This design was run with modified .lib files in place of the original ASAP7 PDK's. Gate delays, capacitances and power were changed (see the excerpt below), so these are not the results of the original ASAP7. The PDK's .lef, .gds and wire RC files are unchanged.

### config.mk
export PLATFORM = asap7
export DESIGN_NAME = ps2_kbd_rx
export DESIGN_NICKNAME = d
export VERILOG_FILES = /design/src/rtl/ps2_pkg.sv /design/src/rtl/ps2_frame_rx.sv /design/src/rtl/ps2_kbd_rx.sv
export SDC_FILE = /design/constraint.sdc
export NUM_CORES = 1
export LEC_CHECK = 0
export BUFFER_PORTS_ARGS = -buffer_cell BUFx4_ASAP7_75t_R
export CORE_MARGIN = 2
export CORE_UTILIZATION = 30
export CORNER = TC
export CTS_CLUSTER_DIAMETER = 50
export CTS_CLUSTER_SIZE = 16
export DETAILED_ROUTE_END_ITERATION = 7
export PLACE_DENSITY_LB_ADDON = 0.05
export SLEW_MARGIN = 40
export SYNTH_ARGS = -nofsm -noshare
export SYNTH_HDL_FRONTEND = slang
export SYNTH_HIERARCHICAL = 1
export SYNTH_MINIMUM_KEEP_SIZE = 0
export SYNTH_SLANG_ARGS = --single-unit
export TC_NLDM_LIB_FILES = /design/modified/asap7sc7p5t_AO_RVT_TT_nldm_211120.lib /design/modified/asap7sc7p5t_INVBUF_RVT_TT_nldm_220122.lib /design/modified/asap7sc7p5t_OA_RVT_TT_nldm_211120.lib /design/modified/asap7sc7p5t_SIMPLE_RVT_TT_nldm_211120.lib /design/modified/asap7sc7p5t_SEQ_RVT_TT_nldm_220123.lib
### constraint.sdc
# times in ps, capacitances in fF
create_clock -name clk -period 413 [get_ports clk]
set_input_delay 41.3 -clock clk [delete_from_list [all_inputs] [get_ports clk]]
set_output_delay 41.3 -clock clk [all_outputs]
set_load 5 [all_outputs]
### src/rtl/ps2_pkg.sv
// Shared PS/2 definitions: prefix codes, frame geometry, event layout and frame FSM states.
// Pure declarations, no logic or latency of its own.
// No backpressure involved; imported by the frame receiver and the keyboard top.
package ps2_pkg;

    localparam logic [7:0] PS2_EXT       = 8'hE0;
    localparam logic [7:0] PS2_BRK       = 8'hF0;
    localparam int         PS2_FRAME_LEN = 11;

    typedef struct packed {
        logic       ext;
        logic       brk;
        logic [7:0] code;
    } ps2_ev_t;

    typedef enum logic [1:0] {
        FR_IDLE,
        FR_RX,
        FR_CHECK
    } frame_state_t;

    // Odd parity over data bits plus parity bit (frame bits 1..9).
    function automatic logic frame_parity_ok(input logic [PS2_FRAME_LEN-1:0] f);
        return ^f[9:1];
    endfunction

endpackage

### src/rtl/ps2_frame_rx.sv
// PS/2 frame receiver: synchronisers, glitch filter, frame FSM with timeout, byte strobe.
// Strobe is asserted in the CHECK cycle, one clock after the falling edge of the stop bit.
// No backpressure: bytes and error pulses are single-cycle and must be consumed on sight.
module ps2_frame_rx
    import ps2_pkg::*;
#(
    parameter int FILTER_LEN  = 8,
    parameter int TIMEOUT_CYC = 50000
) (
    input  logic       clk_i,
    input  logic       rst_n_i,
    input  logic       ps2c_i,
    input  logic       ps2d_i,
    output logic       byte_vld_o,
    output logic [7:0] byte_o,
    output logic       par_err_o,
    output logic       frm_err_o
);

    localparam int FW = $clog2(FILTER_LEN);
    localparam int TW = $clog2(TIMEOUT_CYC + 1);

    logic                     c_s1_q, c_s2_q, d_s1_q, d_s2_q;
    logic                     filt_q, filt_d, prev_q;
    logic [FW-1:0]            fcnt_q, fcnt_d;
    logic                     fall;
    frame_state_t             state_q, state_d;
    logic [PS2_FRAME_LEN-1:0] sh_q, sh_d;
    logic [3:0]               bcnt_q, bcnt_d;
    logic [TW-1:0]            tmo_q, tmo_d;

    // Filter counts consecutive samples that disagree with the current filtered level.
    always_comb begin
        filt_d = filt_q;
        fcnt_d = '0;
        if (c_s2_q != filt_q) begin
            if (fcnt_q == FW'(FILTER_LEN - 1)) begin
                filt_d = c_s2_q;
            end else begin
                fcnt_d = fcnt_q + 1'b1;
            end
        end
    end

    assign fall   = prev_q & ~filt_q;
    assign byte_o = sh_q[8:1];

    always_comb begin
        state_d    = state_q;
        sh_d       = sh_q;
        bcnt_d     = bcnt_q;
        tmo_d      = tmo_q;
        byte_vld_o = 1'b0;
        par_err_o  = 1'b0;
        frm_err_o  = 1'b0;
        unique case (state_q)
            FR_IDLE: begin
                tmo_d = '0;
                if (fall) begin
                    sh_d    = {d_s2_q, sh_q[PS2_FRAME_LEN-1:1]};
                    bcnt_d  = 4'd1;
                    state_d = FR_RX;
                end
            end
            FR_RX: begin
                if (fall) begin
                    sh_d  = {d_s2_q, sh_q[PS2_FRAME_LEN-1:1]};
                    tmo_d = '0;
                    if (bcnt_q == 4'(PS2_FRAME_LEN - 1)) begin
                        state_d = FR_CHECK;
                    end else begin
                        bcnt_d = bcnt_q + 4'd1;
                    end
                end else if (tmo_q == TW'(TIMEOUT_CYC - 1)) begin
                    state_d   = FR_IDLE;
                    frm_err_o = 1'b1;
                end else begin
                    tmo_d = tmo_q + 1'b1;
                end
            end
            FR_CHECK: begin
                state_d    = FR_IDLE;
                par_err_o  = ~frame_parity_ok(sh_q);
                frm_err_o  = sh_q[0] | ~sh_q[PS2_FRAME_LEN-1];
                byte_vld_o = ~par_err_o & ~frm_err_o;
            end
            default: state_d = FR_IDLE;
        endcase
    end

    always_ff @(posedge clk_i) begin
        if (!rst_n_i) begin
            c_s1_q  <= 1'b1;
            c_s2_q  <= 1'b1;
            d_s1_q  <= 1'b1;
            d_s2_q  <= 1'b1;
            filt_q  <= 1'b1;
            prev_q  <= 1'b1;
            fcnt_q  <= '0;
            state_q <= FR_IDLE;
            sh_q    <= '0;
            bcnt_q  <= '0;
            tmo_q   <= '0;
        end else begin
            c_s1_q  <= ps2c_i;
            c_s2_q  <= c_s1_q;
            d_s1_q  <= ps2d_i;
            d_s2_q  <= d_s1_q;
            filt_q  <= filt_d;
            prev_q  <= filt_q;
            fcnt_q  <= fcnt_d;
            state_q <= state_d;
            sh_q    <= sh_d;
            bcnt_q  <= bcnt_d;
            tmo_q   <= tmo_d;
        end
    end

endmodule

### src/rtl/ps2_kbd_rx.sv
// PS/2 keyboard receiver: E0/F0 prefix decoder, event FIFO and sticky error flags.
// Byte strobe to ev_valid is 2 clocks; head outputs are registered.
// Valid/ready output; when the FIFO is full and not popping, new events are dropped and err_ovf set.
module ps2_kbd_rx
    import ps2_pkg::*;
#(
    parameter int FILTER_LEN  = 8,
    parameter int FIFO_DEPTH  = 8,
    parameter int TIMEOUT_CYC = 50000
) (
    input  logic                        clk,
    input  logic                        rst_n,
    input  logic                        ps2c,
    input  logic                        ps2d,
    output logic                        ev_valid,
    input  logic                        ev_ready,
    output logic [7:0]                  ev_code,
    output logic                        ev_break,
    output logic                        ev_ext,
    output logic [$clog2(FIFO_DEPTH):0] ev_count,
    output logic                        err_parity,
    output logic                        err_frame,
    output logic                        err_ovf,
    input  logic                        clr_err
);

    localparam int AW = $clog2(FIFO_DEPTH);
    localparam int CW = AW + 1;

    logic       rx_vld, rx_par_err, rx_frm_err;
    logic [7:0] rx_byte;

    ps2_frame_rx #(
        .FILTER_LEN (FILTER_LEN),
        .TIMEOUT_CYC(TIMEOUT_CYC)
    ) u_rx (
        .clk_i     (clk),
        .rst_n_i   (rst_n),
        .ps2c_i    (ps2c),
        .ps2d_i    (ps2d),
        .byte_vld_o(rx_vld),
        .byte_o    (rx_byte),
        .par_err_o (rx_par_err),
        .frm_err_o (rx_frm_err)
    );

    logic    ext_q, ext_d, brk_q, brk_d, push_q, push_d;
    ps2_ev_t push_ev_q, push_ev_d;

    always_comb begin
        ext_d     = ext_q;
        brk_d     = brk_q;
        push_d    = 1'b0;
        push_ev_d = push_ev_q;
        if (rx_vld) begin
            if (rx_byte == PS2_EXT) begin
                ext_d = 1'b1;
            end else if (rx_byte == PS2_BRK) begin
                brk_d = 1'b1;
            end else begin
                push_d    = 1'b1;
                push_ev_d = '{ext: ext_q, brk: brk_q, code: rx_byte};
                ext_d     = 1'b0;
                brk_d     = 1'b0;
            end
        end
    end

    ps2_ev_t       mem_q [FIFO_DEPTH];
    ps2_ev_t       head_q, head_d;
    logic [AW-1:0] wr_ptr_q, rd_ptr_q, rd_nxt;
    logic [CW-1:0] cnt_q, cnt_d;
    logic          full, do_pop, do_push, ovf_set;

    assign ev_valid = (cnt_q != '0);
    assign full     = (cnt_q == CW'(FIFO_DEPTH));
    assign do_pop   = ev_valid & ev_ready;
    assign do_push  = push_q & (~full | do_pop);
    assign ovf_set  = push_q & full & ~do_pop;
    assign rd_nxt   = rd_ptr_q + 1'b1;

    // Head register tracks what mem[rd_ptr] will hold after this cycle's push/pop.
    always_comb begin
        cnt_d  = cnt_q + CW'(do_push) - CW'(do_pop);
        head_d = head_q;
        if (do_push && (cnt_q == '0 || (cnt_q == CW'(1) && do_pop))) begin
            head_d = push_ev_q;
        end else if (do_pop && cnt_q > CW'(1)) begin
            head_d = mem_q[rd_nxt];
        end
    end

    assign ev_code  = head_q.code;
    assign ev_break = head_q.brk;
    assign ev_ext   = head_q.ext;
    assign ev_count = cnt_q;

    always_ff @(posedge clk) begin
        if (do_push) begin
            mem_q[wr_ptr_q] <= push_ev_q;
        end
    end

    always_ff @(posedge clk) begin
        if (!rst_n) begin
            ext_q      <= 1'b0;
            brk_q      <= 1'b0;
            push_q     <= 1'b0;
            push_ev_q  <= '0;
            head_q     <= '0;
            wr_ptr_q   <= '0;
            rd_ptr_q   <= '0;
            cnt_q      <= '0;
            err_parity <= 1'b0;
            err_frame  <= 1'b0;
            err_ovf    <= 1'b0;
        end else begin
            ext_q      <= ext_d;
            brk_q      <= brk_d;
            push_q     <= push_d;
            push_ev_q  <= push_ev_d;
            head_q     <= head_d;
            cnt_q      <= cnt_d;
            if (do_push) wr_ptr_q <= wr_ptr_q + 1'b1;
            if (do_pop)  rd_ptr_q <= rd_nxt;
            // A new error in the same cycle as clr_err survives the clear.
            err_parity <= (err_parity & ~clr_err) | rx_par_err;
            err_frame  <= (err_frame & ~clr_err) | rx_frm_err;
            err_ovf    <= (err_ovf & ~clr_err) | ovf_set;
        end
    end

endmodule
### asap7_excerpts/config.mk
# Excerpt of asap7/config.mk
# The design's config.mk overrides what is set with ?=.
export DONT_USE_CELLS          = *x1p*_ASAP7* *xp*_ASAP7*
export DONT_USE_CELLS          += SDF* ICG*
export IO_PLACER_H             ?= M4
export IO_PLACER_V             ?= M5
export MIN_ROUTING_LAYER       ?= M2
export MIN_CLK_ROUTING_LAYER   ?= M4
export MAX_ROUTING_LAYER       ?= M7
### asap7_excerpts/tech.lef
# Excerpt of asap7/lef/asap7_tech_1x_201209.lef
LAYER M2
  TYPE ROUTING ;
  DIRECTION HORIZONTAL ;
  WIDTH 0.018 ;
  PITCH 0.045 0.036 ;
END M2
LAYER M3
  TYPE ROUTING ;
  DIRECTION VERTICAL ;
  PITCH 0.036 ;
  WIDTH 0.018 ;
END M3
LAYER M4
  TYPE ROUTING ;
  DIRECTION HORIZONTAL ;
  PITCH 0.048 ;
  WIDTH 0.024 ;
END M4
LAYER M5
  TYPE ROUTING ;
  DIRECTION VERTICAL ;
  PITCH 0.048 ;
  WIDTH 0.024 ;
END M5
LAYER M6
  TYPE ROUTING ;
  DIRECTION HORIZONTAL ;
  PITCH 0.064 ;
  WIDTH 0.032 ;
END M6
LAYER M7
  TYPE ROUTING ;
  DIRECTION VERTICAL ;
  PITCH 0.064 ;
  WIDTH 0.032 ;
  TYPE ROUTING ;
  DIRECTION VERTICAL ;
END M7
# Excerpt of asap7/lef/asap7sc7p5t_28_R_1x_220121a.lef
SITE asap7sc7p5t
  CLASS CORE ;
  SIZE 0.054 BY 0.270 ;
END asap7sc7p5t
### asap7_excerpts/setRC.tcl
# Excerpt of asap7/setRC.tcl
# Resistance in kohm and capacitance in fF, per um of wire. Final timing uses extracted values instead.
set_layer_rc -layer M2 -resistance 4.62311E-02 -capacitance 1.84542E-01
set_layer_rc -layer M3 -resistance 3.63251E-02 -capacitance 1.53955E-01
set_layer_rc -layer M4 -resistance 2.03083E-02 -capacitance 1.89434E-01
set_layer_rc -layer M5 -resistance 1.93005E-02 -capacitance 1.71593E-01
set_layer_rc -layer M6 -resistance 1.18619E-02 -capacitance 1.76146E-01
set_layer_rc -layer M7 -resistance 1.25311E-02 -capacitance 1.47030E-01
set_wire_rc -signal -resistance 3.23151E-02 -capacitance 1.73323E-01
set_wire_rc -clock -resistance 5.13971E-02 -capacitance 1.44549E-01
### asap7_excerpts/modified/cells.lib
/* modified .lib: these are not the original PDK's values */
/* An excerpt, not the whole library; the values are the modified ones that the flow read. Cells:
   for some kinds of gate, the type with the most total area after synthesis of the first run. Some
   cells of the worst setup path after layout of the first run are included. Delay tables are given
   for some arcs of that path, cut to the rows and columns near its slews and loads. Of an arc's
   conditions, only those that set its delay on the path are kept. Further tables are examples, with
   their first few index points only. Units and nominal conditions, the same in each file, are given
   once. Other cells, attributes and tables are omitted. */
/* /design/modified/asap7sc7p5t_AO_RVT_TT_nldm_211120.lib (modified) */
library (asap7sc7p5t_AO_RVT_TT_nldm_211120) {
  delay_model : table_lookup;
  capacitive_load_unit (1,ff);
  leakage_power_unit : "1pW";
  time_unit : "1ps";
  voltage_unit : "1V";
  nom_voltage : 0.7;
  lu_table_template (delay_template_7x7_x1) {
    variable_1 : input_net_transition;
    variable_2 : total_output_net_capacitance;
  }
  cell (AO32x1_ASAP7_75t_R) {
    area : 0.11664;
    pin (Y) {
      direction : output;
      function : "(A1 * A2 * A3) + (B1 * B2)";
      timing () {
        related_pin : "B1";
        timing_sense : positive_unate;
        timing_type : combinational;
        when : "(A1 * A2 * !A3 * B2)";
        cell_rise (delay_template_7x7_x1) {
          index_1 ("20, 40, 80");
          index_2 ("0.72, 1.44");
          values ( \
            "32.4415, 37.0709", \
            "39.0307, 43.7522", \
            "48.0813, 52.9694" \
          );
        }
      }
    }
    pin (A1) {
      direction : input;
      capacitance : 0.552639;
    }
    pin (A2) {
      direction : input;
      capacitance : 0.458559;
    }
    pin (A3) {
      direction : input;
      capacitance : 0.51186;
    }
    pin (B1) {
      direction : input;
      capacitance : 0.487356;
    }
    pin (B2) {
      direction : input;
      capacitance : 0.441246;
    }
  }
  cell (AOI21x1_ASAP7_75t_R) {
    area : 0.11664;
    leakage_power () {
      value : 60.9403;
    }
    pin (Y) {
      direction : output;
      function : "(!A1 * !B) + (!A2 * !B)";
    }
    pin (A1) {
      direction : input;
      capacitance : 1.22377;
    }
    pin (A2) {
      direction : input;
      capacitance : 1.05962;
    }
    pin (B) {
      direction : input;
      capacitance : 1.24781;
    }
  }
}
/* /design/modified/asap7sc7p5t_INVBUF_RVT_TT_nldm_220122.lib (modified) */
library (asap7sc7p5t_INVBUF_RVT_TT_nldm_211120) {
  lu_table_template (delay_template_7x7_x1) {
    variable_1 : input_net_transition;
    variable_2 : total_output_net_capacitance;
  }
  cell (BUFx2_ASAP7_75t_R) {
    area : 0.0729;
    leakage_power () {
      value : 106.412;
    }
    pin (Y) {
      direction : output;
      function : "A";
      timing () {
        related_pin : "A";
        timing_sense : positive_unate;
        timing_type : combinational;
        cell_rise (delay_template_7x7_x1) {
          index_1 ("5, 10, 20");
          index_2 ("1.44, 2.88");
          values ( \
            "19.71, 23.5689", \
            "21.7789, 25.5568", \
            "25.5389, 29.3422" \
          );
        }
      }
    }
    pin (A) {
      direction : input;
      capacitance : 0.486194;
    }
  }
  cell (INVx1_ASAP7_75t_R) {
    area : 0.04374;
    leakage_power () {
      value : 43.485;
    }
    pin (Y) {
      direction : output;
      function : "!A";
      timing () {
        related_pin : "A";
        timing_sense : negative_unate;
        timing_type : combinational;
        cell_rise (delay_template_7x7_x1) {
          index_1 ("5, 10");
          index_2 ("0.72, 1.44, 2.88");
          values ( \
            "8.9793, 12.7936, 20.2481", \
            "11.3092, 15.1007, 22.5068" \
          );
        }
      }
    }
    pin (A) {
      direction : input;
      capacitance : 0.588932;
    }
  }
}
/* /design/modified/asap7sc7p5t_OA_RVT_TT_nldm_211120.lib (modified) */
library (asap7sc7p5t_OA_RVT_TT_nldm_211120) {
  lu_table_template (delay_template_7x7_x1) {
    variable_1 : input_net_transition;
    variable_2 : total_output_net_capacitance;
  }
  power_lut_template (power_template_7x7_x1) {
    variable_1 : input_transition_time;
    variable_2 : total_output_net_capacitance;
  }
  cell (OA21x2_ASAP7_75t_R) {
    area : 0.10206;
    leakage_power () {
      value : 88.911;
    }
    pin (Y) {
      direction : output;
      function : "(A1 * B) + (A2 * B)";
      timing () {
        related_pin : "A1";
        timing_sense : positive_unate;
        timing_type : combinational;
        cell_rise (delay_template_7x7_x1) {
          index_1 ("5, 10");
          index_2 ("1.44, 2.88");
          values ( \
            "28.6075, 33.6093", \
            "30.6702, 35.6686" \
          );
        }
      }
      internal_power () {
        related_pin : "B";
        when : "(!A1 * A2)";
        rise_power (power_template_7x7_x1) {
          index_1 ("5, 10");
          index_2 ("1.44, 2.88");
          values ( \
            "0.118426, 0.124149", \
            "0.115901, 0.121452" \
          );
        }
      }
    }
    pin (A1) {
      direction : input;
      capacitance : 0.571325;
    }
    pin (A2) {
      direction : input;
      capacitance : 0.602438;
    }
    pin (B) {
      direction : input;
      capacitance : 0.589834;
    }
  }
}
/* /design/modified/asap7sc7p5t_SIMPLE_RVT_TT_nldm_211120.lib (modified) */
library (asap7sc7p5t_SIMPLE_RVT_TT_nldm_211120) {
  lu_table_template (delay_template_7x7_x1) {
    variable_1 : input_net_transition;
    variable_2 : total_output_net_capacitance;
  }
  power_lut_template (power_template_7x7_x1) {
    variable_1 : input_transition_time;
    variable_2 : total_output_net_capacitance;
  }
  cell (AND2x2_ASAP7_75t_R) {
    area : 0.08748;
    leakage_power () {
      value : 89.8716;
    }
    pin (Y) {
      direction : output;
      function : "(A * B)";
      timing () {
        related_pin : "B";
        timing_sense : positive_unate;
        timing_type : combinational;
        cell_rise (delay_template_7x7_x1) {
          index_1 ("20, 40");
          index_2 ("2.88, 5.76, 11.52");
          values ( \
            "25.7321, 31.5809, 42.5102", \
            "30.5523, 36.4685, 47.3587" \
          );
        }
      }
    }
    pin (A) {
      direction : input;
      capacitance : 0.401161;
    }
    pin (B) {
      direction : input;
      capacitance : 0.436847;
    }
  }
  cell (FAx1_ASAP7_75t_R) {
    area : 0.20412;
    leakage_power () {
      value : 103.973;
    }
    pin (CON) {
      direction : output;
      function : "(!A * !B) + (!A * !CI) + (!B * !CI)";
      timing () {
        related_pin : "A";
        timing_sense : negative_unate;
        timing_type : combinational;
        cell_rise (delay_template_7x7_x1) {
          index_1 ("5, 10, 20");
          index_2 ("0.72, 1.44");
          values ( \
            "24.0923, 31.1597", \
            "26.0991, 33.234", \
            "29.6901, 36.816" \
          );
        }
      }
    }
    pin (SN) {
      direction : output;
      function : "(A * B * !CI) + (A * !B * CI) + (!A * B * CI) + (!A * !B * !CI)";
    }
    pin (A) {
      direction : input;
      capacitance : 2.02793;
    }
    pin (B) {
      direction : input;
      capacitance : 2.21635;
    }
    pin (CI) {
      direction : input;
      capacitance : 1.65885;
    }
  }
  cell (NAND2x1_ASAP7_75t_R) {
    area : 0.08748;
    leakage_power () {
      value : 48.3548;
    }
    pin (Y) {
      direction : output;
      function : "(!A) + (!B)";
      timing () {
        related_pin : "A";
        timing_sense : negative_unate;
        timing_type : combinational;
        cell_rise (delay_template_7x7_x1) {
          index_1 ("20, 40, 80");
          index_2 ("0.72, 1.44, 2.88");
          values ( \
            "15.7507, 18.7545, 24.5881", \
            "21.3315, 25.3203, 32.1452", \
            "29.1912, 34.8475, 43.9521" \
          );
        }
      }
      internal_power () {
        related_pin : "B";
        rise_power (power_template_7x7_x1) {
          index_1 ("5, 10, 20");
          index_2 ("0.72, 1.44");
          values ( \
            "0.127971, 0.133061", \
            "0.122936, 0.126925", \
            "0.117956, 0.120991" \
          );
        }
      }
    }
    pin (A) {
      direction : input;
      capacitance : 1.12881;
    }
    pin (B) {
      direction : input;
      capacitance : 1.12898;
    }
  }
  cell (NOR2x1_ASAP7_75t_R) {
    area : 0.08748;
    leakage_power () {
      value : 66.4709;
    }
    pin (Y) {
      direction : output;
      function : "(!A * !B)";
      timing () {
        related_pin : "A";
        timing_sense : negative_unate;
        timing_type : combinational;
        cell_fall (delay_template_7x7_x1) {
          index_1 ("10, 20");
          index_2 ("0.72, 1.44, 2.88, 5.76");
          values ( \
            "14.1472, 17.4816, 23.9153, 36.7768", \
            "18.4424, 22.1762, 28.7512, 41.3959" \
          );
        }
      }
    }
    pin (A) {
      direction : input;
      capacitance : 1.15156;
    }
    pin (B) {
      direction : input;
      capacitance : 1.16976;
    }
  }
  cell (OR3x1_ASAP7_75t_R) {
    area : 0.08748;
    leakage_power () {
      value : 38.5267;
    }
    pin (Y) {
      direction : output;
      function : "(A) + (B) + (C)";
      timing () {
        related_pin : "A";
        timing_sense : positive_unate;
        timing_type : combinational;
        cell_rise (delay_template_7x7_x1) {
          index_1 ("5, 10");
          index_2 ("0.72, 1.44");
          values ( \
            "10.6438, 13.092", \
            "11.9843, 14.4279" \
          );
        }
      }
    }
    pin (A) {
      direction : input;
      capacitance : 0.627;
    }
    pin (B) {
      direction : input;
      capacitance : 0.586246;
    }
    pin (C) {
      direction : input;
      capacitance : 0.586549;
    }
  }
  cell (XNOR2x2_ASAP7_75t_R) {
    area : 0.16038;
    leakage_power () {
      value : 201.056;
    }
    pin (Y) {
      direction : output;
      function : "(A * B) + (!A * !B)";
      timing () {
        related_pin : "A";
        timing_sense : negative_unate;
        timing_type : combinational;
        when : "!B";
        cell_rise (delay_template_7x7_x1) {
          index_1 ("10, 20");
          index_2 ("1.44, 2.88, 5.76");
          values ( \
            "37.845, 41.9815, 49.5074", \
            "41.0123, 45.1444, 52.6591" \
          );
        }
        cell_fall (delay_template_7x7_x1) {
          index_1 ("20, 40");
          index_2 ("1.44, 2.88");
          values ( \
            "48.174, 52.6936", \
            "54.0004, 58.526" \
          );
        }
      }
    }
    pin (A) {
      direction : input;
      capacitance : 1.02129;
    }
    pin (B) {
      direction : input;
      capacitance : 0.987365;
    }
  }
}
/* /design/modified/asap7sc7p5t_SEQ_RVT_TT_nldm_220123.lib (modified) */
library (asap7sc7p5t_SEQ_RVT_TT_nldm_220123) {
  lu_table_template (delay_template_7x7) {
    variable_1 : input_net_transition;
    variable_2 : total_output_net_capacitance;
  }
  power_lut_template (passive_power_template_7x1) {
    variable_1 : input_transition_time;
  }
  cell (DFFHQNx1_ASAP7_75t_R) {
    area : 0.2916;
    leakage_power () {
      value : 96.4895;
    }
    pin (QN) {
      direction : output;
      function : "IQN";
      timing () {
        related_pin : "CLK";
        timing_sense : non_unate;
        timing_type : rising_edge;
        cell_rise (delay_template_7x7) {
          index_1 ("10, 20, 40");
          index_2 ("0.72, 1.44, 2.88");
          values ( \
            "67.5697, 74.3507, 85.3846", \
            "72.0987, 78.8817, 89.9144", \
            "79.6059, 86.3918, 97.4325" \
          );
        }
      }
    }
    pin (CLK) {
      direction : input;
      capacitance : 0.498473;
      internal_power () {
        when : "(!D * !QN)";
        fall_power (passive_power_template_7x1) {
          index_1 ("5, 10");
          values ( \
            "0.390209, 0.387875" \
          );
        }
      }
    }
    pin (D) {
      direction : input;
      capacitance : 0.586763;
    }
    ff (IQN,IQNN) {
      clocked_on : "CLK";
      next_state : "!D";
    }
  }
}
(results with the modified .lib)
# Use of the excerpt's cells after synthesis of the first run
[synth_cell_usage]
columns = ["cell_type", "n", "total_area_um2"]
rows = [
  ["DFFHQNx1", 158, 46.073],
  ["OA21x2", 75, 7.654],
  ["NAND2x1", 76, 6.648],
  ["AND2x2", 61, 5.336],
  ["AOI21x1", 38, 4.432],
  ["INVx1", 84, 3.674],
  ["BUFx2", 47, 3.426],
  ["XNOR2x2", 14, 2.245],
  ["NOR2x1", 25, 2.187],
  ["OR3x1", 25, 2.187],
  ["AO32x1", 12, 1.400],
  ["FAx1", 1, 0.204],
  ["other types (32)", 209, 24.655],
  ["all cells", 825, 110.123],
]

# Cell delays on the worst setup path of the routed design of the first run
# Extracted parasitics: loads include the wires, and delays are computed at the effective capacitance, not at the whole load.
[layout_launch]
path_kind = "register -> register"
launch_clock_arrival_ps = 98.1
[layout_arcs]
columns = ["cell_type", "pins", "edges", "input_wire_delay_ps", "in_slew_ps", "fanout", "load_fF", "cell_delay_ps"]
rows = [
  ["DFFHQNx1", "CLK -> QN", "rise -> rise", 0.0, 20.6, 2, 1.65, 80.7],
  ["XNOR2x2", "A -> Y", "rise -> fall", 0.1, 37.0, 1, 1.09, 52.0],
  ["XNOR2x2", "A -> Y", "fall -> rise", 0.0, 13.6, 1, 1.06, 37.9],
  ["XNOR2x2", "B -> Y", "rise -> fall", 0.0, 13.4, 1, 1.12, 44.6],
  ["XNOR2x2", "A -> Y", "fall -> rise", 0.1, 13.4, 2, 1.95, 40.3],
  ["NOR2x1", "A -> Y", "rise -> fall", 0.1, 18.4, 3, 2.26, 25.1],
  ["NAND2x1", "A -> Y", "fall -> rise", 0.1, 29.8, 3, 1.51, 22.3],
  ["AND2x2", "B -> Y", "rise -> rise", 0.1, 23.9, 10, 5.70, 32.1],
  ["AO32x1", "B1 -> Y", "rise -> rise", 0.3, 29.8, 1, 0.70, 35.5],
]
[layout_capture]
arrival_ps = 469.6
required_ps = 489.5
path_slack_ps = 19.9

(results with the modified .lib)
==> results.txt, run 1 <==
- Number of storage elements in the synthesis netlist: 158
* Cells on Worst Hold Path: 5
* Grt ovf: 0
- The clock arrives with between 7 and 8 ps of skew.
- Post-CTS timing repair inserted 0 buffers for setup.
* Post-route antenna net violation count: 0
- Kind of critical path: flop to flop
* Share of layout cells above drive strength 1: a little over a third
* Endpoints failing hold: 0
- The worst hold path begins at ev_ready.
- Setup TNS after final layout: 0 ps
- Capture instance of the worst register-to-register path: push_ev_q[1]
- Internal power comes to between 0.5 and 0.6 mW.
- Via total after detailed routing: ~7.1k
- After synthesis, flip-flops and latches occupy between 40% and 50% of the total area.
* All-Layer GR Usage: about 5.8%
- Data on the critical path is required at its endpoint by approximately 490 ps.
- For this run, the post-layout net count is 850.
* Pin count of the biggest net entering global routing: 42
- Number of clock buffers inserted by TritonCTS: 17
- The library cell used most frequently in the layout, excluding fill and tap cells, is DFFHQNx1_ASAP7_75t_R.
- Instance count after placement with tap cells included: approximately 960
* Sw power: 0.357 mW
- Worst reg-to-reg path cell count: 8
- The number of nets in the synthesized netlist is 832.
- Row generation in the floorplan step produced 70 rows.
* Combinational share of power: between 20% and 30%
- After the first detailed-routing iteration, the DRC count stood at 174.
- Dividing the detail-routed via count by the number of cells gives 7.14.
- Setup repair after global routing left no endpoint under its margin.
- At the worst endpoint, the arrival time is about 470 ps.
- Uppermost metal layer occupied by signal nets: M5
- Area taken by multi-input logic gates: 54.7 sq um
- The routed design uses 94 um of M4 wire.
* Post-Syn Area per Cell: about 0.13 sq um
- After detailed routing, the number of remaining DRC violations is 0.
* Number of max-slew violations in the final report: 0
- The wire-length estimate of the detail-placed layout is about 1.8 mm.
- The tightest min-delay check is of the input port to flop type.
- CTS tree: built
- Area growth from synthesis to layout: 8.62%
* Yosys warns: 33
* Post-synthesis cell area: between 100 and 150 sq um
- Hold Crit Endpoint: ev_count[3]
- Slew Limit Headroom: between 50% and 60%
- The die covers 536 sq um.
* H-tree depth: 4
- Slack of the worst reg-to-reg path: approximately 20 ps
- The first global-routing pass estimated between 3 and 4 mm of wire.
* Top library cells by usage in the layout, fill and taps aside: DFFHQNx1_ASAP7_75t_R, INVx1_ASAP7_75t_R, NAND2x1_ASAP7_75t_R
- Number of failing setup endpoints in the final timing report: 0
- 24 I/O pins were placed.
- Antenna Cells: 0
* Detailed Route WL: ~2.5 mm
- Starting density of the core: 30.6%
- Startpoint of the worst register-to-register path: u_rx/sh_q[6]
- Number of sinks on the clock net: ~160
- Clock-pin slew was measured on the worst setup and hold paths at roughly 21 ps.
- Count of buffers inserted at the top-level ports: 23
- For this run, the top clock speed supported by timing is between 2000 and 3000 MHz.
- Number of global-route vias before repair: roughly 6.7k
- Dividing the final minimum period by the clock period gives 95.2%.
- Of all nets on the critical path, the largest fanout is 10.
- For this design the static power due to leakage is roughly 67 nW.
- Counting flops with an async set or reset pin after synthesis yields a share of 0%.
- The die is ~23 um wide.
- Part of the power in registers: between 30% and 40%
* Crit end category: flop
- Average wire per cell in the routed design: approximately 2.5 um
* Routed wl M3: roughly 1.2 mm
- The worst setup path is launched from a flop.
* Transition at the pin with the smallest max-transition slack: between 100 and 150 ps
* Filler cells: between 1.5k and 2k
- Net switching is between 30% and 40% of the power.
- After technology mapping, the gate count stands at 825.
- Clk pwr share: between 30 and 40%
* Detailed Routing Iterations Pass 1: 2
- Counting distinct cell types in the post-synthesis netlist gives 44.
* Clock Latency Late Sink: ~100 ps
* Minimum clock period: roughly 400 ps
- Core outline area: between 300 and 400 sq um
- Routability-driven placement finished with a final weighted congestion of between 0.5 and 0.6.
* Die boundary height: 23.2 um
- Final core utilization: 33.2%
- Ys flop type: DFFHQNx1_ASAP7_75t_R
- Dividing total power by cell area gives a power density of 7770 mW/mm^2.
* Root Buffer: BUFx4_ASAP7_75t_R
* Run status: finished, final reports clean
- Final Hold Slack: 10.4 ps
- The worst-case IR drop observed on VDD is ~2.1 mV.
- Worst-case clock buffer depth: 2
- The tool flagged a number of max-cap violations equal to 0.
- In the final layout, flip-flops and latches occupy 46.1 sq um.
- Post-layout instance count excluding filler cells: between 900 and 1k
- After detailed routing, the wire length on M2 is 1.16 mm.
[flip-flops by register name, indices dropped and copies added (netlist names), 2 cells and up]
signal / flops
push_ev_q: 10
u_rx/tmo_q: 16
u_rx/state_q: 2
ev_code: 8
ev_count: 4
rd_ptr_q: 3
wr_ptr_q: 3
u_rx/sh_q: 11
u_rx/bcnt_q: 4
mem_q: 80
u_rx/fcnt_q: 3
[power groups by stage]
stage	registers [mW]	logic (mW)	clock network, mW
global placement	0.356	0.269	0
floorplan	0.353	0.210	0
CTS	0.344	0.269	0.327
detailed placement	0.356	0.267	0
global route	0.345	0.281	0.340
finish	0.344	0.265	0.320
[repair_timing]
item	in CTS	in global routing
hold buffers	7	2
endpoints found under the hold margin	10	2
gates resized for setup	0	0
[worst max path at each step]
stage	start	endpoint	slack (ps)	depth (start not counted)
2_1_floorplan	u_rx/sh_q[4]	push_ev_q[1]	5	9
3_3_place_gp	u_rx/sh_q[6]	push_ev_q[1]	21	8
3_5_place_dp	u_rx/sh_q[5]	push_ev_q[1]	19	8
4_1_cts	u_rx/sh_q[6]	push_ev_q[1]	18	8
5_1_grt	u_rx/sh_q[6]	push_ev_q[3]	6	8
6_report	u_rx/sh_q[6]	push_ev_q[1]	20	8
[cells in the mapped netlist (4+ instances only)]
master,instances,area [sq um]
DFFHQNx1_ASAP7_75t_R,158,46.1
INVx1_ASAP7_75t_R,84,3.67
NAND2x1_ASAP7_75t_R,76,6.65
OA21x2_ASAP7_75t_R,75,7.65
AND2x2_ASAP7_75t_R,61,5.34
BUFx2_ASAP7_75t_R,47,3.43
AOI21x1_ASAP7_75t_R,38,4.43
AO21x1_ASAP7_75t_R,33,2.89
AND3x1_ASAP7_75t_R,31,2.71
OA211x2_ASAP7_75t_R,26,3.03
NOR2x1_ASAP7_75t_R,25,2.19
OR3x1_ASAP7_75t_R,25,2.19
OAI22x1_ASAP7_75t_R,15,2.19
XNOR2x2_ASAP7_75t_R,14,2.25
AOI211x1_ASAP7_75t_R,13,2.27
AO32x1_ASAP7_75t_R,12,1.40
OR2x2_ASAP7_75t_R,11,0.962
OR4x1_ASAP7_75t_R,11,1.12
AND4x1_ASAP7_75t_R,8,0.816
AO22x1_ASAP7_75t_R,7,0.919
OAI21x1_ASAP7_75t_R,7,0.816
BUFx6f_ASAP7_75t_R,6,0.875
BUFx3_ASAP7_75t_R,4,0.350
NAND2x2_ASAP7_75t_R,4,0.583
XOR2x2_ASAP7_75t_R,4,0.642
[logic make-up after synthesis]
family	share of synthesized area, %
adders and majority gates	0.185
DFF	41.8
buffers and inverters	8.51
xor gates and xnor gates	2.62
AOI/OAI and AO/OA	24.9
and+or+nand+nor	22.0
[layer usage]
metal  up-vias  track usage (%)
M1        2827                -
M2        4027             13.7
M3         210             11.7
M4          31             1.48
M5           0             1.02
M6           0                0
M7           -                0
[per-stage QoR]
stage / power [mW] / cell area, sq um / setup WS, ps
floorplan: 0.563 / 110 / 5.24
CTS: 0.940 / 119 / 18.1
finish: 0.929 / 120 / 19.9
detailed placement: 0.623 / 114 / 18.8
global placement: 0.625 / 114 / 21.0
global route: 0.966 / 120 / 5.57
[cell type report]
type                            count  area share [%]
Clock buffer                       26            4.16
Clock inverter                      4           0.268
Timing Repair Buffer               59            4.63
Multi-Input combinational cell    520            45.7
Tap cell                          140            3.41
Sequential cell                   158            38.5
Inverter                           87            3.29
[critical path: stages, from the launching register on]
cell,delay [ps]
DFFHQNx1_ASAP7_75t_R,81
XNOR2x2_ASAP7_75t_R,52
XNOR2x2_ASAP7_75t_R,38
XNOR2x2_ASAP7_75t_R,45
XNOR2x2_ASAP7_75t_R,40
NOR2x1_ASAP7_75t_R,25
NAND2x1_ASAP7_75t_R,22
AND2x2_ASAP7_75t_R,32
AO32x1_ASAP7_75t_R,36
No activity file was read; power rests on OpenSTA's default activity.
==> inputs of run 2 (changes only) <==
==> constraint.sdc (replaced) <==
# times in ps, capacitances in fF
create_clock -name clk -period 413 [get_ports clk]
set_input_delay 20.65 -clock clk [delete_from_list [all_inputs] [get_ports clk]]
set_output_delay 20.65 -clock clk [all_outputs]
set_load 5 [all_outputs]
(results with the modified .lib)
==> run 2 against run 1 <==
Sequential cell count stayed put. Count of clock-buffer cells in the layout decreased by 4. Global-route usage about the same. Core utilization grew 0.16 points. Highest routed layer unchanged. Setup slack barely moved.
==> results.txt, run 2 (synthesis results as in run 1) <==
- The flow ran to the end, and the final reports show no timing, DRC or antenna violations.
* Hold WC Path Type: input port to flop
* Slew Limit Headroom: 55.8% (-2.8 points)
- M4 Routed Length: 92 um (-2.1%)
- Routed wl M3: 1.23 mm (-0.97%)
- The storage element area was 46.1 sq um (unchanged).
- The count of cells resized by post-cts repair is 0 (unchanged).
- GR Util M2: 13.7% (+0.021 points)
- Net total in the final layout: 856 (+0.71%)
- Power Dens Cells: 7820 mW/mm^2 (+0.67%)
- Number of max-slew violations in the final report: 0 (unchanged)
- Root Buffer: BUFx4_ASAP7_75t_R
* All-Layer GR Usage: 5.74% (-0.035 points)
- The total clock sinks was 158 (unchanged).
* RSZ-0062 raised after global routing: false
- The first-pass iteration count of the detailed router is 3 (+1).
- The setup TNS is 0 ps (unchanged).
* Area taken by multi-input logic gates: 54.7 sq um (unchanged)
- Setup clock skew after layout: 7.13 ps (+0.0287 ps)
* Final core utilization: 33.4% (+0.16 points)
* Max Clock Freq: 2540 MHz (about the same)
* Filler cells: 1,656 (-0.60%)
- The total CTS buffers was 17 (unchanged).
- The chip width was 23.2 um (unchanged).
* Worst EP required: 490 ps (about the same)
- Setup slack at placement: 18.5 ps (-0.341 ps)
- Grt ovf: 0 (unchanged)
- The worst-path maximum fanout is 10 (unchanged).
- The clock period minus worst slack came to 393 ps (-0.0150 ps).
* Number of global-route vias before repair: 6,621 (-0.56%)
- The critical path is of the flop to flop type.
- The worst setup path is launched from a flop.
* Routability cong.: 0.537 (-0.15%)
- The number of flip-flops under the largest register name was 80 (unchanged).
- Number of failing setup endpoints in the final timing report: 0 (unchanged)
- Max-Cap Viols: 0 (unchanged)
- Tot Pwr: 0.940 mW (+1.2%)
- Post-route worst setup slack: 19.9 ps (+0.0150 ps)
* Starting density of the core: 30.6% (unchanged)
- Residual DRC count: 0 (unchanged)
* Leakage power total: 67.7 nW (+0.47%)
* Transition at the pin with the smallest max-transition slack: 141 ps (+9.09 ps)
- Register containing the most flip-flops in the final layout: mem_q
- Global-route track usage on M3: 11.6% (-0.15 points)
- The via total after detailed routing was 7,131 (+0.51%).
* Final Hold Slack: 2.95 ps (-7.49 ps)
- The area inside the core boundary was 360 sq um (unchanged).
- The number of top-level design ports was 24 (unchanged).
- Number of vias per cell: 7.12 (-0.30%)
- The clock latency at the later pin of the worst-skew pair was 99 ps (about the same).
- The maximum vdd drop was 2.26 mV (+6.8%).
- In the layout the commonest cells are DFFHQNx1_ASAP7_75t_R, INVx1_ASAP7_75t_R, NAND2x1_ASAP7_75t_R.
- TritonCTS built the clock tree.
- Die boundary height: 23.2 um (unchanged)
- The proportion of layout cells with a drive suffix above 1 was 36.1% (+0.60 points).
- Peak-usage layer in the global routing report: M2
* HPWL Detailed: 1.78 mm (+0.84%)
- The final period utilization came to 95.2% (about the same).
- The standard-cell row count is 70 (unchanged).
- Antenna Cells: 0 (unchanged)
- The H-tree depth is 4 (unchanged).
* Worst-case clock buffer depth: 2 (unchanged)
- Count of buffers inserted at the top-level ports: 23 (unchanged)
- Post-route M2 wirelength: 1.16 mm (-0.26%)
- Post-route antenna net violation count: 0 (unchanged)
- The global routing M4 resource utilization is 1.39% (-0.087 points).
* Area growth from synthesis to layout: 9.15%
- Endpoints failing hold: 0 (unchanged)
- DR iter-0 viols: 114 (-34%)
- Pin count of the biggest net entering global routing: 53 (+26%)
- DIE AREA: 536 sq um (unchanged)
- The average wire per standard cell is 2.51 um (-1.3%).
- The CTS clock-pin slew for the worst setup and hold paths was 20 ps (about the same).
* Detailed Route WL: 2.52 mm (-0.47%)
- Crit end category: flop
- The global-route wire length before repair is 3.81 mm (+0.34%).
* Most common cell after layout, fill and taps aside: DFFHQNx1_ASAP7_75t_R
* Worst path arrival time: 470 ps (about the same)
- Biggest regs: mem_q (80), u_rx/tmo_q (16), u_rx/sh_q (11)
==> run 2: cell count changes in the layout (fill, tap and decap cells not counted) <==
| cell | delta |
|---|---|
| INVx5_ASAP7_75t_R | +6 |
| CKINVDCx5p33_ASAP7_75t_R | +1 |
| BUFx6f_ASAP7_75t_R | -2 |
| BUFx4_ASAP7_75t_R | -4 |
| BUFx16f_ASAP7_75t_R | -1 |
| INVx3_ASAP7_75t_R | -1 |
| BUFx4f_ASAP7_75t_R | +1 |
| BUFx3_ASAP7_75t_R | +3 |
| BUFx2_ASAP7_75t_R | +5 |
==> run 2: per-layer routing <==
metal  part of all wire [%]  vias up
M1                        -     2841
M2                       46     4022
M3                       49      234
M4                      3.7       34
M5                      1.4        0
M6                        0        0
M7                        0        -
==> run 2: power by group <==
| group | total, mW | internal [mW] | switching (mW) |
|---|---|---|---|
| Clock | 0.330 | 0.134 | 0.196 |
| Sequential | 0.343 | 0.327 | 0.0159 |
| Combinational | 0.268 | 0.103 | 0.165 |
| Total | 0.940 | 0.563 | 0.377 |
==> run 2: timing repair <==
| action | CTS | global route |
|---|---|---|
| hold endpoints to repair | 16 | 0 |
| setup buffers | 0 | 0 |
| hold buffers | 14 | 0 |
==> run 2: metrics by stage <==
stage,area (sq um),instances
floorplan,110,825
global placement,114,956
detailed placement,114,956
CTS,120,1002
global route,120,1002
finish,120,1002
==> run 2: final cells by class <==
cell class,count,area share (%)
clock buffer,22,3.63
clock inverter,10,0.983
inverter,87,3.28
multi-input combinational,520,45.5
sequential,158,38.3
tap,140,3.40
timing repair buffer,65,4.89
==> run 2: worst paths after layout <==
kind	from	endpoint	slack (ps)	cells past startpoint
max reg2reg	u_rx/sh_q[4]	push_ev_q[1]	20	8
min	rst_n	u_rx/prev_q	3	3
max	u_rx/sh_q[4]	push_ev_q[1]	20	8
min reg2reg	u_rx/c_s1_q	u_rx/c_s2_q	62	1
==> run 2: worst max-delay path, stage by stage, from the launching register on <==
cell and delay [ps]:
DFFHQNx1_ASAP7_75t_R 81, XNOR2x2_ASAP7_75t_R 52, XNOR2x2_ASAP7_75t_R 37, XNOR2x2_ASAP7_75t_R 45
XNOR2x2_ASAP7_75t_R 40, NOR2x1_ASAP7_75t_R 25, NAND2x1_ASAP7_75t_R 23, AND2x2_ASAP7_75t_R 32
AO32x1_ASAP7_75t_R 36
==> inputs of run 3 (changes only) <==
ABC_AREA = 1   (was default)
SKIP_LAST_GASP = 1   (was default)
(results with the modified .lib)
==> run 3 against run 2 <==
Synthesized area rose by 3.9%. Cell count rose by 6.8%. Total power rose by 6.3%. Core utilization rose by 0.17 points. Sequential power barely moved. Count of clock-buffer cells in the layout rose by 1. Hold slack improved by 4.2 ps. Setup slack got worse by 2.7 ps. First-iteration DRC count rose by 20%. Critical path depth rose by 1. Sequential cell count did not move.
==> results.txt, run 3 <==
* Run status: finished, final reports clean
* Number of vias per cell: 6.78 (-4.8%)
* Hold WC Path Type: input port to flop
- Most common cell after layout, fill and taps aside: DFFHQNx1_ASAP7_75t_R
- The floorplan die height is 23.5 um (+1.6%).
* Pin count of the biggest net entering global routing: 22 (-58%)
* H-tree depth: 4 (unchanged)
- Average wire per cell in the routed design: 2.31 um (-8.1%)
- Startpoint type of the worst setup path: flop
- The number of antenna diodes came to 0 (unchanged).
- Routability cong.: 0.560 (+4.4%)
* Total placed instance area: 118 sq um (+3.5%)
- Worst-case clock buffer depth: 2 (unchanged)
- For this run, the leading register cell type out of synthesis is DFFHQNx1_ASAP7_75t_R.
- Starting density of the core: 30.7% (+0.13 points)
- I/O pin total: 24 (unchanged)
- The register with the most flip-flops in the final layout is mem_q.
- The portion of total power attributed to combinational logic was 31.3% (+2.8 points).
- The total count of hold-check failures in the final report is 0 (unchanged).
- Yosys warns: 33 (unchanged)
- Number of clock buffers inserted by TritonCTS: 17 (unchanged)
- Number of storage elements in the synthesis netlist: 158 (unchanged)
- The detailed-routing wirelength on M2 is 1.23 mm (+5.9%).
* All-Layer GR Usage: 5.41% (-0.33 points)
- The via total after detailed routing came to 7,253 (+1.7%).
- The signed area change from the synthesized netlist to the final layout is 9.25% (about the same).
* Count of buffers inserted at the top-level ports: 23 (unchanged)
- Die X: 23.5 um (+1.6%)
* Setup slack at placement: 9.87 ps (-8.63 ps)
- Maximum fanout along the worst path: 7 (-3)
- Residual DRC count: 0 (unchanged)
- Number of failing setup endpoints in the final timing report: 0 (unchanged)
- The area inside the core boundary came to 373 sq um (+3.4%).
* Fraction of post-synthesis cell area in the top cell type by area: 40.3% (-1.6 points)
- The final net count came to 922 (+7.7%).
* Biggest regs: mem_q (80), u_rx/tmo_q (16), u_rx/sh_q (11)
* Final Hold Slack: 7.16 ps (+4.21 ps)
* M4 Routed Length: 114 um (+24%)
- The maximum vdd drop is 2.84 mV (+25%).
* Grt ovf: 0 (unchanged)
* Worst path arrival time: 465 ps (-5 ps)
- The netlist area before placement is 114 sq um (+3.9%).
- The CTS clock-pin slew for the worst setup and hold paths was 21 ps (+2 ps).
* Max Clock Freq: 2530 MHz (-0.69%)
- The worst-margin pin slew came to 148 ps (+6.14 ps).
- Power Dens Cells: 8000 mW/mm^2 (+2.2%)
- Clk pwr share: 34.6% (-0.5 points)
* Setup TNS after final layout: 0 ps (unchanged)
* Worst EP required: 483 ps (-8 ps)
* Count of distinct cell types in the synthesized netlist: 38 (-14%)
- The number of nets produced by synthesis is 901 (+8.3%).
- Filler cells: 1,738 (+5.0%)
* Number of max-slew violations in the final report: 0 (unchanged)
- The global-route wire length before repair is 3.76 mm (-1.3%).
* Cell internal power dissipation: 0.581 mW (+3.2%)
- The number of max-cap violations came to 0 (unchanged).
* Slew Limit Headroom: 53.9% (-1.9 points)
- Tot Pwr: 0.999 mW (+6.3%)
- The first-pass iteration count of the detailed router was 4 (+1).
* Standard-cell rows: 71 (+1.4%)
- TritonCTS built the clock tree.
- Design Area, Final: 125 sq um (+4.0%)
- Minimum clock period: 396 ps (+2.72 ps)
- The net switching component of the power was 0.418 mW (+11%).
- The total clock sinks is 158 (unchanged).
- Proportion of synthesized chip area in sequential cells: 40.3% (-1.6 points)
- Largest area contributor in the netlist: DFFHQNx1_ASAP7_75t_R
- The routed wire length on M3 came to 1.11 mm (-10%).
- The cell sitting at the root of the clock tree is a BUFx4_ASAP7_75t_R.
- The gate count after technology mapping was 894 (+8.4%).
- Post-route antenna net violation count: 0 (unchanged)
* Post-route worst setup slack: 17.2 ps (-2.72 ps)
- Max FFs per register: 80 (unchanged)
- The via count of the first global-routing pass is 6,774 (+2.3%).
* HPWL Detailed: 1.79 mm (+0.60%)
- Clock Latency Late Sink: 99 ps (about the same)
- The final period utilization is 95.8% (+0.66 points).
- In the layout the commonest cells are DFFHQNx1_ASAP7_75t_R, NAND2x1_ASAP7_75t_R, INVx1_ASAP7_75t_R.
* Part of the power in registers: 34.1% (-2.4 points)
* Setup clock skew after layout: 7.13 ps (-0.00780 ps)
* Post-synth ARST share: 0% (unchanged)
* DR iter-0 viols: 137 (+20%)
- After synthesis, the cell types taking the most area are DFFHQNx1_ASAP7_75t_R, NAND2x1_ASAP7_75t_R, OA21x2_ASAP7_75t_R.
- Cell with the most instances after synthesis: DFFHQNx1_ASAP7_75t_R
* Share of layout cells above drive strength 1: 29.2% (-6.9 points)
- Crit end category: flop
* Sw Share: 41.8% (+1.8 points)
* RSZ-0062 raised after global routing: false
- DIE AREA: 554 sq um (+3.2%)
* Synth cell count leaders: DFFHQNx1_ASAP7_75t_R, NAND2x1_ASAP7_75t_R, INVx1_ASAP7_75t_R
- By startpoint and endpoint, the worst setup path is classified as flop to flop.
- Leakage power total: 66.4 nW (-2.0%)
* Post-Syn Area per Cell: 0.128 sq um (-4.1%)
- The sum of routed wire length over all layers was 2.47 mm (-1.9%).
## run 3: worst paths after layout
| path | cells past startpoint | slack [ps] | startpoint | end |
|---|---|---|---|---|
| hold / removal | 4 | 7 | rst_n | push_ev_q[1] |
| setup / recovery | 9 | 17 | u_rx/sh_q[2] | push_ev_q[6] |
| setup reg to reg | 9 | 17 | u_rx/sh_q[2] | push_ev_q[6] |
| hold reg to reg | 1 | 62 | u_rx/c_s1_q | u_rx/c_s2_q |
## run 3: stage by stage
stage,utilization [%],cells
2_1_floorplan,-,894
3_3_place_gp,31.6,1023
3_5_place_dp,31.6,1023
4_1_cts,33.5,1070
5_1_grt,33.5,1070
6_report,33.5,1070
## run 3: metal layers
metal  vias to the layer above  share of wire [%]  GRT usage [%]
M1                        2941                  -              -
M2                        4070                 50           14.1
M3                         228                 45           9.78
M4                          14                4.6           1.57
M5                           0               0.97          0.970
M6                           0                  0              0
M7                           -                  0              0
## run 3: area by class of cell
type / count / area (sq um) / share of cell area [%]
clock buffer: 23 / 4.88 / 3.91
clock inverter: 9 / 1.30 / 1.04
inverter: 123 / 5.89 / 4.71
multi-input combinational: 550 / 56.5 / 45.2
sequential: 158 / 46.1 / 36.9
tap: 142 / 4.14 / 3.31
timing repair buffer: 65 / 6.21 / 4.97
## run 3: timing repair
action | in CTS | in global routing
resized for setup | 0 | 1
hold endpoints to repair | 25 | 0
endpoints found under the setup margin | 0 | 4
setup buffers | 0 | 0
hold buffers | 15 | 0
## run 3: cells by family after synthesis
group                      share of synthesized area, %
and+or+nand+nor                                    23.7
xor gates and xnor gates                           1.68
DFF                                                40.3
buffers and inverters                              10.4
AOI/OAI and AO/OA                                  23.7
adders and majority gates                         0.178
## run 3: power by group through the flow
stage / Sequential [mW] / Combinational [mW] / Clock, mW
2_1_floorplan: 0.351 / 0.265 / 0
3_3_place_gp: 0.353 / 0.313 / 0
3_5_place_dp: 0.354 / 0.314 / 0
4_1_cts: 0.341 / 0.317 / 0.355
5_1_grt: 0.342 / 0.333 / 0.367
6_report: 0.341 / 0.313 / 0.346
## run 3: critical path, cell delays in order (launching register included)
cell and delay, ps:
DFFHQNx1_ASAP7_75t_R 80, XOR2x2_ASAP7_75t_R 45, XOR2x2_ASAP7_75t_R 43, XNOR2x2_ASAP7_75t_R 47, OR2x2_ASAP7_75t_R 21, AND3x1_ASAP7_75t_R 17, AND2x2_ASAP7_75t_R 24, NAND2x2_ASAP7_75t_R 20
NAND2x1_ASAP7_75t_R 37, OAI22x1_ASAP7_75t_R 31
